**config.mk**
```make
export PLATFORM = ihp-sg13g2
export DESIGN_NAME = pwm_reg_ctrl
export DESIGN_NICKNAME = d
export VERILOG_FILES = /design/src/rtl/pwm_pkg.sv /design/src/rtl/pwm_prescaler.sv /design/src/rtl/pwm_reg_ctrl.sv
export SDC_FILE = /design/constraint.sdc
export NUM_CORES = 1
export LEC_CHECK = 0
export ABC_AREA = 0
export BUFFER_PORTS_ARGS = -buffer_cell sg13g2_buf_2
export CAP_MARGIN = 20
export CORE_MARGIN = 24
export CORE_UTILIZATION = 42
export DETAILED_ROUTE_END_ITERATION = 16
export PLACE_DENSITY = 0.7
export SYNTH_ARGS = -nofsm -noshare
export SYNTH_HDL_FRONTEND = slang
export SYNTH_SLANG_ARGS = --single-unit
```
**constraint.sdc**
```tcl
create_clock -name clk -period 1.3 [get_ports clk]
set_clock_uncertainty 0.1 [all_clocks]
set_input_delay 0.13 -clock clk [delete_from_list [all_inputs] [get_ports clk]]
set_output_delay 0.13 -clock clk [all_outputs]
set_load 0.005 [all_outputs]
```
**src/rtl/pwm_pkg.sv**
```systemverilog
// Shared constants for the PWM register bank: register map, CTRL/STATUS
// bit positions and prescaler divide encodings.
package pwm_pkg;

  localparam logic [1:0] ADDR_CTRL   = 2'd0;
  localparam logic [1:0] ADDR_PERIOD = 2'd1;
  localparam logic [1:0] ADDR_DUTY   = 2'd2;
  localparam logic [1:0] ADDR_STATUS = 2'd3;

  localparam int CTRL_EN     = 0;
  localparam int CTRL_INV    = 1;
  localparam int CTRL_PSC_LO = 2;
  localparam int CTRL_PSC_HI = 3;
  localparam int CTRL_W      = 4;

  localparam int STAT_PEND = 0;
  localparam int STAT_DONE = 1;

  localparam logic [1:0] PSC_DIV1  = 2'b00;
  localparam logic [1:0] PSC_DIV4  = 2'b01;
  localparam logic [1:0] PSC_DIV16 = 2'b10;
  localparam logic [1:0] PSC_DIV64 = 2'b11;

  localparam int PSC_CNT_W = 6;

  // Terminal count (divide ratio minus one) for each prescaler setting.
  function automatic logic [PSC_CNT_W-1:0] psc_max(input logic [1:0] psc);
    case (psc)
      PSC_DIV1:  return 6'd0;
      PSC_DIV4:  return 6'd3;
      PSC_DIV16: return 6'd15;
      default:   return 6'd63;
    endcase
  endfunction

endpackage

```
**src/rtl/pwm_prescaler.sv**
```systemverilog
// Clock prescaler: emits a single-cycle tick every 1/4/16/64 clk cycles
// while enabled; held at zero when disabled or restarted.
module pwm_prescaler
  import pwm_pkg::*;
(
  input  logic       clk,
  input  logic       rst_n,
  input  logic       en,
  input  logic [1:0] psc,
  input  logic       restart,
  output logic       tick
);

  logic [PSC_CNT_W-1:0] cnt;

  assign tick = en && (cnt == psc_max(psc));

  always_ff @(posedge clk or negedge rst_n) begin
    if (!rst_n) begin
      cnt <= '0;
    end else if (!en || restart || tick) begin
      cnt <= '0;
    end else begin
      cnt <= cnt + 1'b1;
    end
  end

endmodule

```
**src/rtl/pwm_reg_ctrl.sv**
```systemverilog
// PWM register bank and sequencer: edge-committed SPI writes into shadow
// registers, period counter, and shadow-to-active transfer at each wrap.
module pwm_reg_ctrl
  import pwm_pkg::*;
#(
  parameter int                DATA_W     = 8,
  parameter logic [DATA_W-1:0] RST_PERIOD = DATA_W'(8'hFF),
  parameter logic [DATA_W-1:0] RST_DUTY   = DATA_W'(8'h80)
) (
  input  logic              clk,
  input  logic              rst_n,
  input  logic [1:0]        addr_i,
  input  logic [DATA_W-1:0] data_wr_i,
  input  logic              wr_en_i,
  output logic [DATA_W-1:0] data_rd_o,
  output logic              pwm_o,
  output logic              period_tick_o
);

  logic [CTRL_W-1:0] ctrl;
  logic [DATA_W-1:0] sh_period, sh_duty, act_period, act_duty, cnt;
  logic              pend, done, wr_en_q;
  logic              en, inv, tick, wrap, commit;
  logic              wr_ctrl, wr_period, wr_duty, wr_status;
  logic [1:0]        psc;

  assign en  = ctrl[CTRL_EN];
  assign inv = ctrl[CTRL_INV];
  assign psc = ctrl[CTRL_PSC_HI:CTRL_PSC_LO];

  // A held strobe commits only on its first cycle.
  assign commit    = wr_en_i && !wr_en_q;
  assign wr_ctrl   = commit && (addr_i == ADDR_CTRL);
  assign wr_period = commit && (addr_i == ADDR_PERIOD);
  assign wr_duty   = commit && (addr_i == ADDR_DUTY);
  assign wr_status = commit && (addr_i == ADDR_STATUS);

  pwm_prescaler u_prescaler (
    .clk     (clk),
    .rst_n   (rst_n),
    .en      (en),
    .psc     (psc),
    .restart (wr_ctrl),
    .tick    (tick)
  );

  assign wrap  = tick && (cnt == act_period);
  assign pwm_o = (en && (cnt < act_duty)) ^ inv;

  always_comb begin
    data_rd_o = '0;
    case (addr_i)
      ADDR_CTRL:   data_rd_o[CTRL_W-1:0] = ctrl;
      ADDR_PERIOD: data_rd_o = sh_period;
      ADDR_DUTY:   data_rd_o = sh_duty;
      default: begin
        data_rd_o[STAT_PEND] = pend;
        data_rd_o[STAT_DONE] = done;
      end
    endcase
  end

  always_ff @(posedge clk or negedge rst_n) begin
    if (!rst_n) begin
      ctrl          <= '0;
      sh_period     <= RST_PERIOD;
      sh_duty       <= RST_DUTY;
      act_period    <= RST_PERIOD;
      act_duty      <= RST_DUTY;
      cnt           <= '0;
      pend          <= 1'b0;
      done          <= 1'b0;
      wr_en_q       <= 1'b0;
      period_tick_o <= 1'b0;
    end else begin
      wr_en_q       <= wr_en_i;
      period_tick_o <= wrap;
      if (wr_ctrl)   ctrl      <= data_wr_i[CTRL_W-1:0];
      if (wr_period) sh_period <= data_wr_i;
      if (wr_duty)   sh_duty   <= data_wr_i;

      // The active set sees the pre-write shadow on a coincident wrap.
      if (!en) begin
        cnt        <= '0;
        act_period <= sh_period;
        act_duty   <= sh_duty;
        pend       <= 1'b0;
      end else begin
        if (tick) cnt <= wrap ? '0 : cnt + 1'b1;
        if (wrap) begin
          act_period <= sh_period;
          act_duty   <= sh_duty;
        end
        if (wr_period || wr_duty) pend <= 1'b1;
        else if (wrap)            pend <= 1'b0;
      end

      if (wrap)                                 done <= 1'b1;
      else if (wr_status && data_wr_i[STAT_DONE]) done <= 1'b0;
    end
  end

endmodule

```
==> results of run 1 <==
-- worst reg2reg max path, stage by stage (launching register included) --
cell and delay (ns):
dfrbpq_2 0.20, buf_2 0.09, xor2_1 0.14, nand4_1 0.13, nor2_2 0.09, nor2b_2 0.13
nor2_2 0.09, buf_2 0.11, mux2_1 0.13
-- cell usage after synthesis --
library cell	count	area, sq um
dfrbpq_1	54	2650
mux2_1	28	508
o21ai_1	28	254
nand2_1	21	152
nand2b_1	14	127
nor2_1	14	102
a21oi_1	10	90.7
inv_1	10	54.4
xor2_1	10	145
nor2b_1	7	63.5
buf_1	6	43.5
and2_1	5	45.4
nand3_1	5	45.4
nand3b_1	4	50.8
nand4_1	4	43.5
nor4_1	4	43.5
or3_1	4	50.8
xnor2_1	4	58.1
a21o_1	3	38.1
a22oi_1	3	32.5
a221oi_1	2	29.0
buf_8	2	47.2
mux4_1	2	76.2
nor2_2	2	21.8
or2_1	2	18.1
and4_1	1	14.5
inv_2	1	7.26
nor2b_2	1	12.7
-- logic make-up after synthesis --
| kind of cell | share of synthesized area, % |
|---|---|
| AOI/OAI and AO/OA | 9.22 |
| xor gates and xnor gates | 4.22 |
| buffers and inverters | 3.16 |
| DFF | 54.9 |
| muxes | 12.1 |
| and+or+nand+nor | 16.4 |
-- final timing paths --
kind / from / end / cells after the start
worst max-delay path: cnt[2]$_DFFE_PN0P_ / pwm_o / 8
worst min-delay path: rst_n / sh_period[0]$_DFFE_PN1P_ / 1
worst max register to register: cnt[0]$_DFFE_PN0P_ / act_duty[3]$_DFFE_PN0P_ / 8
worst min register to register: sh_period[7]$_DFFE_PN1P_ / sh_period[7]$_DFFE_PN1P_ / 2
max in group asynchronous: rst_n / act_duty[5]$_DFFE_PN0P_ / 3
min in group clk: addr_i[0] / sh_period[3]$_DFFE_PN1P_ / 4
-- metrics by stage --
stage                     cells  setup slack (ns)  power, mW
after floorplan             251           0.00715       3.42
after global placement      309            -0.120       3.68
after detailed placement    309            -0.122       3.70
after CTS                   341            -0.228       4.43
after global routing        344            -0.321       4.62
final                       344            -0.218       4.41
-- cell type report --
| class | instances | area [sq um] |
|---|---|---|
| Fill cell | 616 | 5130 |
| Multi-Input combinational cell | 178 | 2070 |
| Clock buffer | 14 | 167 |
| Sequential cell | 54 | 2660 |
| Clock inverter | 2 | 10.9 |
| Timing Repair Buffer | 85 | 820 |
| Inverter | 11 | 61.7 |
-- sequential cells by signal (all words and copies together), names as in the netlist --
name / count
done: 1
sh_duty: 8
wr_en_q: 1
u_prescaler.cnt: 6
cnt: 8
sh_period: 8
pend: 1
ctrl: 4
period_tick_o: 1
act_period: 8
act_duty: 8
-- timing repair --
action                                  CTS  global route
setup buffers                             7             5
endpoints found under the setup margin   21            35
hold buffers                              9             0
resized for setup                         9            16
hold endpoints to repair                 18             0
pin swaps                                 8            12
gates cloned                              0             0
-- power by group through the flow --
stage          Sequential (mW)  Combinational (mW)  Clock (mW)
5_1_grt                   2.92               0.958       0.740
4_1_cts                   2.89               0.861       0.678
3_5_place_dp              2.92               0.780           0
3_3_place_gp              2.91               0.771           0
2_1_floorplan             2.86               0.561           0
6_report                  2.89               0.869       0.657
-- layer usage --
metal | GRT usage [%] | up-vias
Metal5 | 0 | -
Metal1 | - | 1100
Metal3 | 6.99 | 21
Metal2 | 12.4 | 893
Metal4 | 0 | 0
==> metrics list, run 1 <==
* Antenna violations before repair: 0
- Across all setup checks in the final design, the least slack found is -0.218 ns.
- Area enclosed by the die boundary: 24,100 sq um
* Root Driver: buf_4
- The share of total power dissipated in sequential elements is about 65%.
- After synthesis, flip-flops and latches occupy 54.9% of the total area.
- The slowest stage of the critical path belongs to the cell nor4_2.
* Tightest slew margin relative to the limit: 91.2%
- The wire-length estimate of the detail-placed layout is 6.02 mm.
* Total congestion overflow after global routing: 0
- CTS tree: built
- Maximum number of pins on one net before global-route repair: 9
- The number of clock buffers added by TritonCTS is 9.
* Final period demand of the worst path: about 1.5 ns
- Critical path cell sequence: nand2b_1 > nand2_1 > a221oi_1 > buf_2 > nor4_2 > nor4_2 > xnor2_1 > buf_2
- The first global-routing pass estimated 12.9 mm of wire.
- Port bufs: 22
* Setup Crit Path Kind: flip-flop to output pin
* Result of the run: finished with violations
- The max-slew violation count came to 0.
- Summed over all cells, the static leakage comes to around 350 nW.
* Number of different library cells in the post-synthesis netlist: 28
* Buf+Inv Stages, Crit Path: 2
* Most common cell after layout, fill and taps aside: dfrbpq_1
* Synthesized flop and latch total: 54
- Aggregate routed wire length: around 7.9 mm
- The analysis attributes to net switching a power of 901 uW.
- CP arrival: 1.29 ns
- VDD IR-drop max: 6.66 mV
- Total clock sinks: 54
* Net count after synthesis: approximately 260
- In this run the cell area measured after placement is between 5000 and 6000 sq um.
- Hold violation total from the final report: 0
- Vias after detailed routing: 2,014
- After clock tree synthesis, the clock-pin slew on the worst setup and hold paths is 0.05 ns.
* Routed wire length per instance: 22.9 um
- Cell internal power was estimated by the tool at 3.51 mW.
* Layout cell share with drive strength beyond 1: 19.8%
- Initial DRC count: 81
* DR pass1 iterations: 4
- The max-fanout violation count came to 0.
- Timing would allow up to 659 MHz.
- In the routed design, unresolved DRC markers number 0.
- Post-detailed-route count of antenna-violating nets: 0
- In the finished design, the share of the clock period the worst path needs comes to 117%.
* Top fanout value on the critical path: 2
- H-tree lvl count: 3
* Slack of the worst reg-to-reg path: -0.02 ns
* Failing checks: setup timing
- Final TNS setup: -0.383 ns
* Area growth from synthesis to final layout: 20.1%
- Crit path launch type: flip-flop
- Most used cells in the layout excluding fill and tap cells: dfrbpq_1, buf_1, buf_2
- In the routed layout, each cell is associated on average with a via count of between 5 and 6.
* RD Place Congestion: approximately 0.47
* Summed area of non-filler cells in the final layout: 5790 sq um
- Path class of the lowest-slack min-delay path: input pin to async pin
- In the final routing, the length of wire on Metal2 measures between 4 and 5 mm.
- For the pin with the worst max-slew slack, the measured transition is 0.221 ns.
- Combinational fraction of design power: approximately 20%
- In the detailed route, the total length drawn on Metal4 is 94 um.
* Final standard cell utilization of the core: 53.0%
* Portion of total power attributed to the clock network: 14.9%
- 23 I/O pins were placed.
* Antenna cell count: 0
- The tool flagged a number of max-cap violations equal to 0.
- Worst path required time: 1.07 ns
- Once the floorplan was initialized, standard cells occupied 44.1% of the core.
* RSZ-0062 raised after global routing: true
- Post-layout net count: 352
* Metal3 layer wire length in the routed design: 3.20 mm
* Post-synthesis instance area: 4820 sq um
- Hold Worst Slack: roughly 0.056 ns
- In this run the standard cell core region covers 10,900 sq um.
* Vias in the first global route: 2,140
- Later-pin clock latency in the skew report: 0.23 ns
- Largest stage delay on the critical path: around 0.20 ns
* Net Sw Frac: between 20% and 30%
* Syn Area/Cell: ~19 sq um
- Number of warnings printed during yosys synthesis: 1
* Final setup violation count: 15
- Number of standard cells after synthesis: 251
- Uppermost layer routed: Metal4
- Cell family with the largest share of critical-path delay: simple AND/OR/NAND/NOR gates
* Endpoint type of the worst setup path: output pin
* Die H: roughly 160 um
- DIE WIDTH: around 160 um
- Tap cell count: 0
* Bufs on Longest Clock Path: 2
- For this design the ratio of total power to cell area is ~760 nW/um^2.
- Overall global routing resource usage: 4.70%
- Row generation in the floorplan step produced 27 rows.
Power figures use the tool's default switching activity.
==> inputs of run 2 (changes only) <==
--- a/config.mk
+++ b/config.mk
@@ -8,6 +8,7 @@
 export ABC_AREA = 0
 export BUFFER_PORTS_ARGS = -buffer_cell sg13g2_buf_2
 export CAP_MARGIN = 20
+export CORE_ASPECT_RATIO = 1.5
 export CORE_MARGIN = 24
 export CORE_UTILIZATION = 42
 export DETAILED_ROUTE_END_ITERATION = 16
==> metrics list, run 2 (synthesized netlist as in run 1, its figures left out) <==
- Post-detailed-route count of antenna-violating nets: 0 (unchanged)
- Final Worst Setup Slack: -0.269 ns (-0.0512 ns)
* Antenna cell count: 0 (unchanged)
- The slew at the pin closest to its max-slew limit is 0.229 ns (+0.00766 ns).
- The overall power consumption is 4.45 mW (+0.88%).
- The final period demand of the worst path was 1.57 ns (+0.0512 ns).
* Crit path launch type: flip-flop
- Cell family with the largest share of critical-path delay: simple AND/OR/NAND/NOR gates
- Aggregate routed wire length: 8.50 mm (+7.8%)
* Dpl ws: -0.224 ns (-0.102 ns)
- Tracing the worst setup path back leads to its startpoint at cnt[2]$_DFFE_PN0P_.
* Path class of the lowest-slack min-delay path: input pin to async pin
- The clock transition at the registers of the reported paths was 0.05 ns (about the same).
- Most used cells in the layout excluding fill and tap cells: buf_1, dfrbpq_1, buf_2
* Number of clock buffers inserted by TritonCTS: 9 (unchanged)
- Later-pin clock latency in the skew report: 0.24 ns (about the same)
- The horizontal die dimension was 135 um (-13%).
- The worst-case vdd ir drop is 6.82 mV (+2.4%).
- Combinational fraction of design power: 20.2% (+0.5 points)
- The proportion of layout cells with a drive suffix above 1 came to 17.8% (-2.0 points).
- Portion of total power attributed to the clock network: 15.1% (+0.2 points)
- The arrival time at the worst endpoint is 1.34 ns (+0.05 ns).
* Vias per cell: 6.06 (+3.5%)
- TritonCTS built the clock tree.
- The internal power of the cells was 3.52 mW (+0.34%).
* Metal4 wire len: 450 um (+380%)
* Tightest slew margin relative to the limit: 90.9% (-0.31 points)
* DRC Markers: 0 (unchanged)
- Metal3 layer wire length in the routed design: 2.94 mm (-8.2%)
- The routed length on Metal2 was 5.11 mm (+11%).
* Hold Worst Slack: 0.0534 ns (-0.00230 ns)
* RD Place Congestion: 0.464 (-0.41%)
* Global-route wire length before repair: 13.4 mm (+4.0%)
- The routed wirelength normalized by instance count was 24.4 um (+6.6%).
* Root Driver: buf_4
- Final HPWL DP: 6.58 mm (+9.4%)
- Setup repair after global routing could not meet its margin everywhere.
- Critical path cell sequence: nand2b_1 > nand2b_1 > a221oi_1 > buf_2 > nor4_2 > nor4_2 > xnor2_1 > buf_2
* Post-route clock period utilization: 121% (+3.9 points)
- The site row count is 34 (+26%).
- Total congestion overflow after global routing: 0 (unchanged)
- The number of antenna violations at the first check in global routing is 0 (unchanged).
- Placeable Area: 11,200 sq um (+2.8%)
- The total negative slack is -0.299 ns (+0.0842 ns).
- Vias in the first global route: 2,075 (-3.0%)
- The max-slew violation count is 0 (unchanged).
- Cell with the largest stage delay on the worst path: nor4_2
- Total placed cells including tap cells: 319 (+3.2%)
- Tap cell count: 0 (unchanged)
* Die H: 179 um (+16%)
* Overall global routing resource usage: 5.07% (+0.37 points)
* Endpoint type of the worst setup path: output pin
* Worst path required time: 1.07 ns (about the same)
* Bufs on Longest Clock Path: 2 (unchanged)
- The number of iterations in the first detailed-routing pass came to 4 (unchanged).
* Vias after detailed routing: 2,108 (+4.7%)
- Hold violation total from the final report: 0 (unchanged)
- Final cell count without fillers: 348 (+1.2%)
- Switching component of the power: 928 uW (+3.0%)
- The flow ran to the end, but the final reports show violations.
- The delay of the slowest cell on the worst path came to 0.22 ns (+0.02 ns).
- Maximum clock rate: 637 MHz (-3.3%)
* Reg-to-Reg Start: u_prescaler.cnt[3]$_DFF_PN0_
* Post-layout net count: 356 (+1.1%)
- Setup Crit Path Kind: flip-flop to output pin
* Area enclosed by the die boundary: 24,300 sq um (+0.88%)
* Total clock sinks: 54 (unchanged)
* Maximum number of pins on one net before global-route repair: 9 (unchanged)
* Pins over their fanout limit: 0 (unchanged)
- Net Sw Frac: 20.8% (+0.43 points)
* Part of the power in registers: 64.8% (-0.6 points)
- Filler cells: 632 (+2.6%)
- Uppermost layer routed: Metal4
- The checks that failed: setup timing.
* Power density over the cells: 767 nW/um^2 (+0.63%)
* Port bufs: 22 (unchanged)
- Number of top-level pins: 23 (unchanged)
- Area growth from synthesis to final layout: 20.4%
* Max Cap Violations: 0 (unchanged)
- H-tree lvl count: 3 (unchanged)
- The total buffers and inverters traversed by the critical path came to 2 (unchanged).
* Total leakage power: 374 nW (+5.8%)
- Initial DRC count: 87 (+7.4%)
- The maximum fanout along the worst path was 2 (unchanged).
- The initial standard-cell utilization of the core was 42.9% (-1.2 points).
- Final setup violation count: 2 (-13)
- Most common cell after layout, fill and taps aside: buf_1
==> run 2: metal layers <==
| metal | up-vias | GRT usage [%] |
|---|---|---|
| Metal1 | 1112 | - |
| Metal2 | 919 | 14.8 |
| Metal3 | 77 | 6.24 |
| Metal4 | 0 | 0.287 |
| Metal5 | - | 0 |
==> run 2: layout make-up <==
class / count / area (sq um) / share of cell area (%)
clock buffer: 14 / 167 / 2.88
clock inverter: 2 / 10.9 / 0.188
inverter: 11 / 61.7 / 1.06
multi-input combinational: 178 / 2070 / 35.6
sequential: 54 / 2660 / 45.8
timing repair buffer: 89 / 838 / 14.4
==> run 2: stage by stage <==
step	utilization, %	cell area, sq um
after floorplan	-	4820
after global placement	48.0	5390
after detailed placement	48.0	5390
after CTS	51.5	5780
after global routing	51.7	5810
final	51.7	5810
==> run 2: path summary, 6_finish.rpt <==
path                                             to  slack (ns)  cells past startpoint
max                                           pwm_o       -0.27                      8
min                              cnt[6]$_DFFE_PN0P_        0.05                      1
max reg2reg                      cnt[2]$_DFFE_PN0P_       -0.03                      8
min reg2reg                sh_period[6]$_DFFE_PN1P_        0.21                      2
max in group asynchronous    sh_duty[6]$_DFFE_PN0P_        0.64                      3
min in group clk                   pend$_DFFE_PN0P_        0.19                      4
==> run 2: what timing repair did <==
action,CTS,global route
hold buffers,9,0
setup buffers,4,1
setup endpoints to repair,22,27
hold endpoints to repair,19,0
resized for setup,12,5
pin swaps,9,12
==> run 2: power groups by stage <==
stage	combinational (mW)	clock (mW)	sequential, mW
finish	0.899	0.670	2.88
global route	0.984	0.749	2.92
CTS	0.888	0.685	2.89
detailed placement	0.838	0	2.91
global placement	0.821	0	2.91
floorplan	0.561	0	2.86
==> inputs of run 3 (changes only) <==
--- a/config.mk
+++ b/config.mk
@@ -12,6 +12,7 @@
 export CORE_MARGIN = 24
 export CORE_UTILIZATION = 42
 export DETAILED_ROUTE_END_ITERATION = 16
+export MAX_ROUTING_LAYER = Metal4
 export PLACE_DENSITY = 0.7
 export SYNTH_ARGS = -nofsm -noshare
 export SYNTH_HDL_FRONTEND = slang
==> metrics list, run 3 (synthesized netlist as in run 1, its figures left out) <==
- The aggregate global routing overflow is 0 (unchanged).
* Total count of max-transition violations in the final report: 0 (unchanged)
- The required time at the endpoint of the critical path was 1.07 ns (about the same).
* Metal3 layer wire length in the routed design: 2.94 mm (about the same)
* Post-detailed-route count of antenna-violating nets: 0 (unchanged)
- The kind of cell with the highest combined delay along the critical path is simple AND/OR/NAND/NOR gates.
- Filler cells: 632 (unchanged)
* Hold violation total from the final report: 0 (unchanged)
* H-tree lvl count: 3 (unchanged)
- Die H: 179 um (unchanged)
* Area of the multi-input gates: 2070 sq um (unchanged)
- The arrival time at the worst endpoint is 1.34 ns (about the same).
* Post-layout net count: 356 (unchanged)
- RSZ-0062 raised after global routing: true
* Clock transition at path regs: 0.05 ns (about the same)
- On the critical path, the stage with the largest delay is an instance of nor4_2.
- The placeable core region is 11,200 sq um (unchanged).
- Largest stage delay on the critical path: 0.22 ns (about the same)
* Initial DRC count: 159 (+83%)
* Vias per cell: 5.99 (-1.0%)
* Vias after detailed routing: 2,086 (-1.0%)
* Maximum clock rate: 637 MHz (about the same)
* DIE WIDTH: 135 um (unchanged)
- The total wirelength of the detailed-routed design was 8.49 mm (-0.15%).
- Maximum number of pins on one net before global-route repair: 9 (unchanged)
- Tap cell count: 0 (unchanged)
- The number of iterations in the first detailed-routing pass came to 6 (+2).
* Final cell count without fillers: 348 (unchanged)
- The number of top-level pins was 23 (unchanged).
- Crit path launch type: flip-flop
* Layout cell share with drive strength beyond 1: 17.8% (unchanged)
- Overall global routing resource usage: 7.06% (+2.0 points)
- Register area: 2660 sq um (unchanged)
* Power density over the cells: 767 nW/um^2 (about the same)
* Routed wire length per instance: 24.4 um (-0.15%)
- Failing checks: setup timing
* Top fanout value on the critical path: 2 (unchanged)
- The leakage component of the power is 374 nW (unchanged).
* Starting utilization of the core area: 42.9% (unchanged)
- The core occupancy in the finished layout was 51.7% (unchanged).
- The setup slack on the worst flop-to-flop path is -0.02 ns (about the same).
* Bufs on Longest Clock Path: 2 (unchanged)
- Site row count: 34 (unchanged)
* Area enclosed by the die boundary: 24,300 sq um (unchanged)
- The reported max-cap violation count was 0 (unchanged).
- The library cell used most frequently in the layout, excluding fill and tap cells, is buf_1.
- DRC Markers: 0 (unchanged)
- The number of antenna violations at the first check in global routing is 0 (unchanged).
- Critical path cell sequence: nand2b_1 > nand2b_1 > a221oi_1 > buf_2 > nor4_2 > nor4_2 > xnor2_1 > buf_2
* Total placed cells including tap cells: 319 (unchanged)
* Buf+Inv Stages, Crit Path: 2 (unchanged)
* Antenna cell count: 0 (unchanged)
- Number of clock buffers inserted by TritonCTS: 9 (unchanged)
- Post-route clock period utilization: 121% (about the same)
* Port bufs: 22 (unchanged)
- The worst setup path is of the flip-flop to output pin kind.
- The total number of clock tree sinks was 54 (unchanged).
* CTS tree: built
- Vias in the first global route: 2,092 (+0.82%)
- Final period demand of the worst path: 1.57 ns (+0.00143 ns)
* Wire length on Metal2: 5.09 mm (-0.37%)
- Final Worst Setup Slack: -0.270 ns (-0.00143 ns)
* Final setup violation count: 2 (unchanged)
* RD Place Congestion: 0.568 (+22%)
* Pin slew with the least headroom to its limit: 0.225 ns (-0.00441 ns)
* Endpoint type of the worst setup path: output pin
* Result of the run: finished with violations
- The relative max-transition margin came to 91.0% (+0.18 points).
- Path class of the lowest-slack min-delay path: input pin to async pin
- The tree is rooted in a buf_4.
* Pins over their fanout limit: 0 (unchanged)
- VDD IR-drop max: 6.80 mV (-0.27%)
* Area growth from synthesis to final layout: 20.4% (unchanged)
* Final HPWL DP: 6.58 mm (unchanged)
* Most used cells in the layout excluding fill and tap cells: buf_1, dfrbpq_1, buf_2
- Global-route wire length before repair: 13.5 mm (+0.38%)
- The clock latency of the later-clocked register in the worst-skew pair was 0.24 ns (about the same).
- The routed wire length on Metal4 came to 457 um (+1.6%).
## run 3: cell counts in the layout (fill, tap and decap cells not counted)
No cell type changed its count.
## run 3: layout make-up
cell class / count / share of cell area (%)
inverter: 11 / 1.06
multi-input combinational: 178 / 35.6
clock buffer: 14 / 2.88
timing repair buffer: 89 / 14.4
clock inverter: 2 / 0.188
sequential: 54 / 45.8
## run 3: power breakdown
| group | internal [mW] | switching, mW |
|---|---|---|
| Combinational | 0.515 | 0.382 |
| Sequential | 2.71 | 0.177 |
| Clock | 0.303 | 0.369 |
## run 3: routing by layer
layer	vias to the layer above	GRT usage [%]	part of all wire (%)
Metal1	1112	-	-
Metal2	907	14.9	60
Metal3	67	6.20	35
Metal4	0	0.287	5.4
Metal5	-	-	0
## run 3: through the flow
step           setup slack, ns  total power [mW]  hold slack, ns  TNS [ns]  area (sq um)
2_1_floorplan          0.00715              3.42          0.0622         0          4820
3_3_place_gp            -0.233              3.73           0.129    -0.335          5390
3_5_place_dp            -0.224              3.75           0.133    -0.419          5390
4_1_cts                 -0.282              4.46          0.0515    -0.282          5780
5_1_grt                 -0.408              4.66          0.0458     -1.98          5810
6_report                -0.270              4.45          0.0526    -0.290          5810
## run 3: worst register-to-register path: cells and delay by family, from the launching register on
family,cells,stage delay [ns]
AOI/OAI and AO/OA,4,0.46
buffers and inverters,2,0.21
and+or+nand+nor,2,0.22
DFF,1,0.21
## run 3: final timing paths
| path | start | end | depth (start not counted) |
|---|---|---|---|
| setup / recovery | cnt[2]$_DFFE_PN0P_ | pwm_o | 8 |
| hold / removal | rst_n | cnt[6]$_DFFE_PN0P_ | 1 |
| setup reg to reg | u_prescaler.cnt[3]$_DFF_PN0_ | cnt[2]$_DFFE_PN0P_ | 8 |
| hold reg to reg | sh_period[1]$_DFFE_PN1P_ | sh_period[1]$_DFFE_PN1P_ | 2 |
| max in group asynchronous | rst_n | sh_duty[6]$_DFFE_PN0P_ | 3 |
| min in group clk | addr_i[0] | pend$_DFFE_PN0P_ | 4 |
## run 3: repair_timing
item	in CTS	in global routing
pin swaps	9	12
setup buffers	4	1
endpoints found under the setup margin	22	27
endpoints found under the hold margin	19	0
hold buffers	9	0
gates resized for setup	12	5
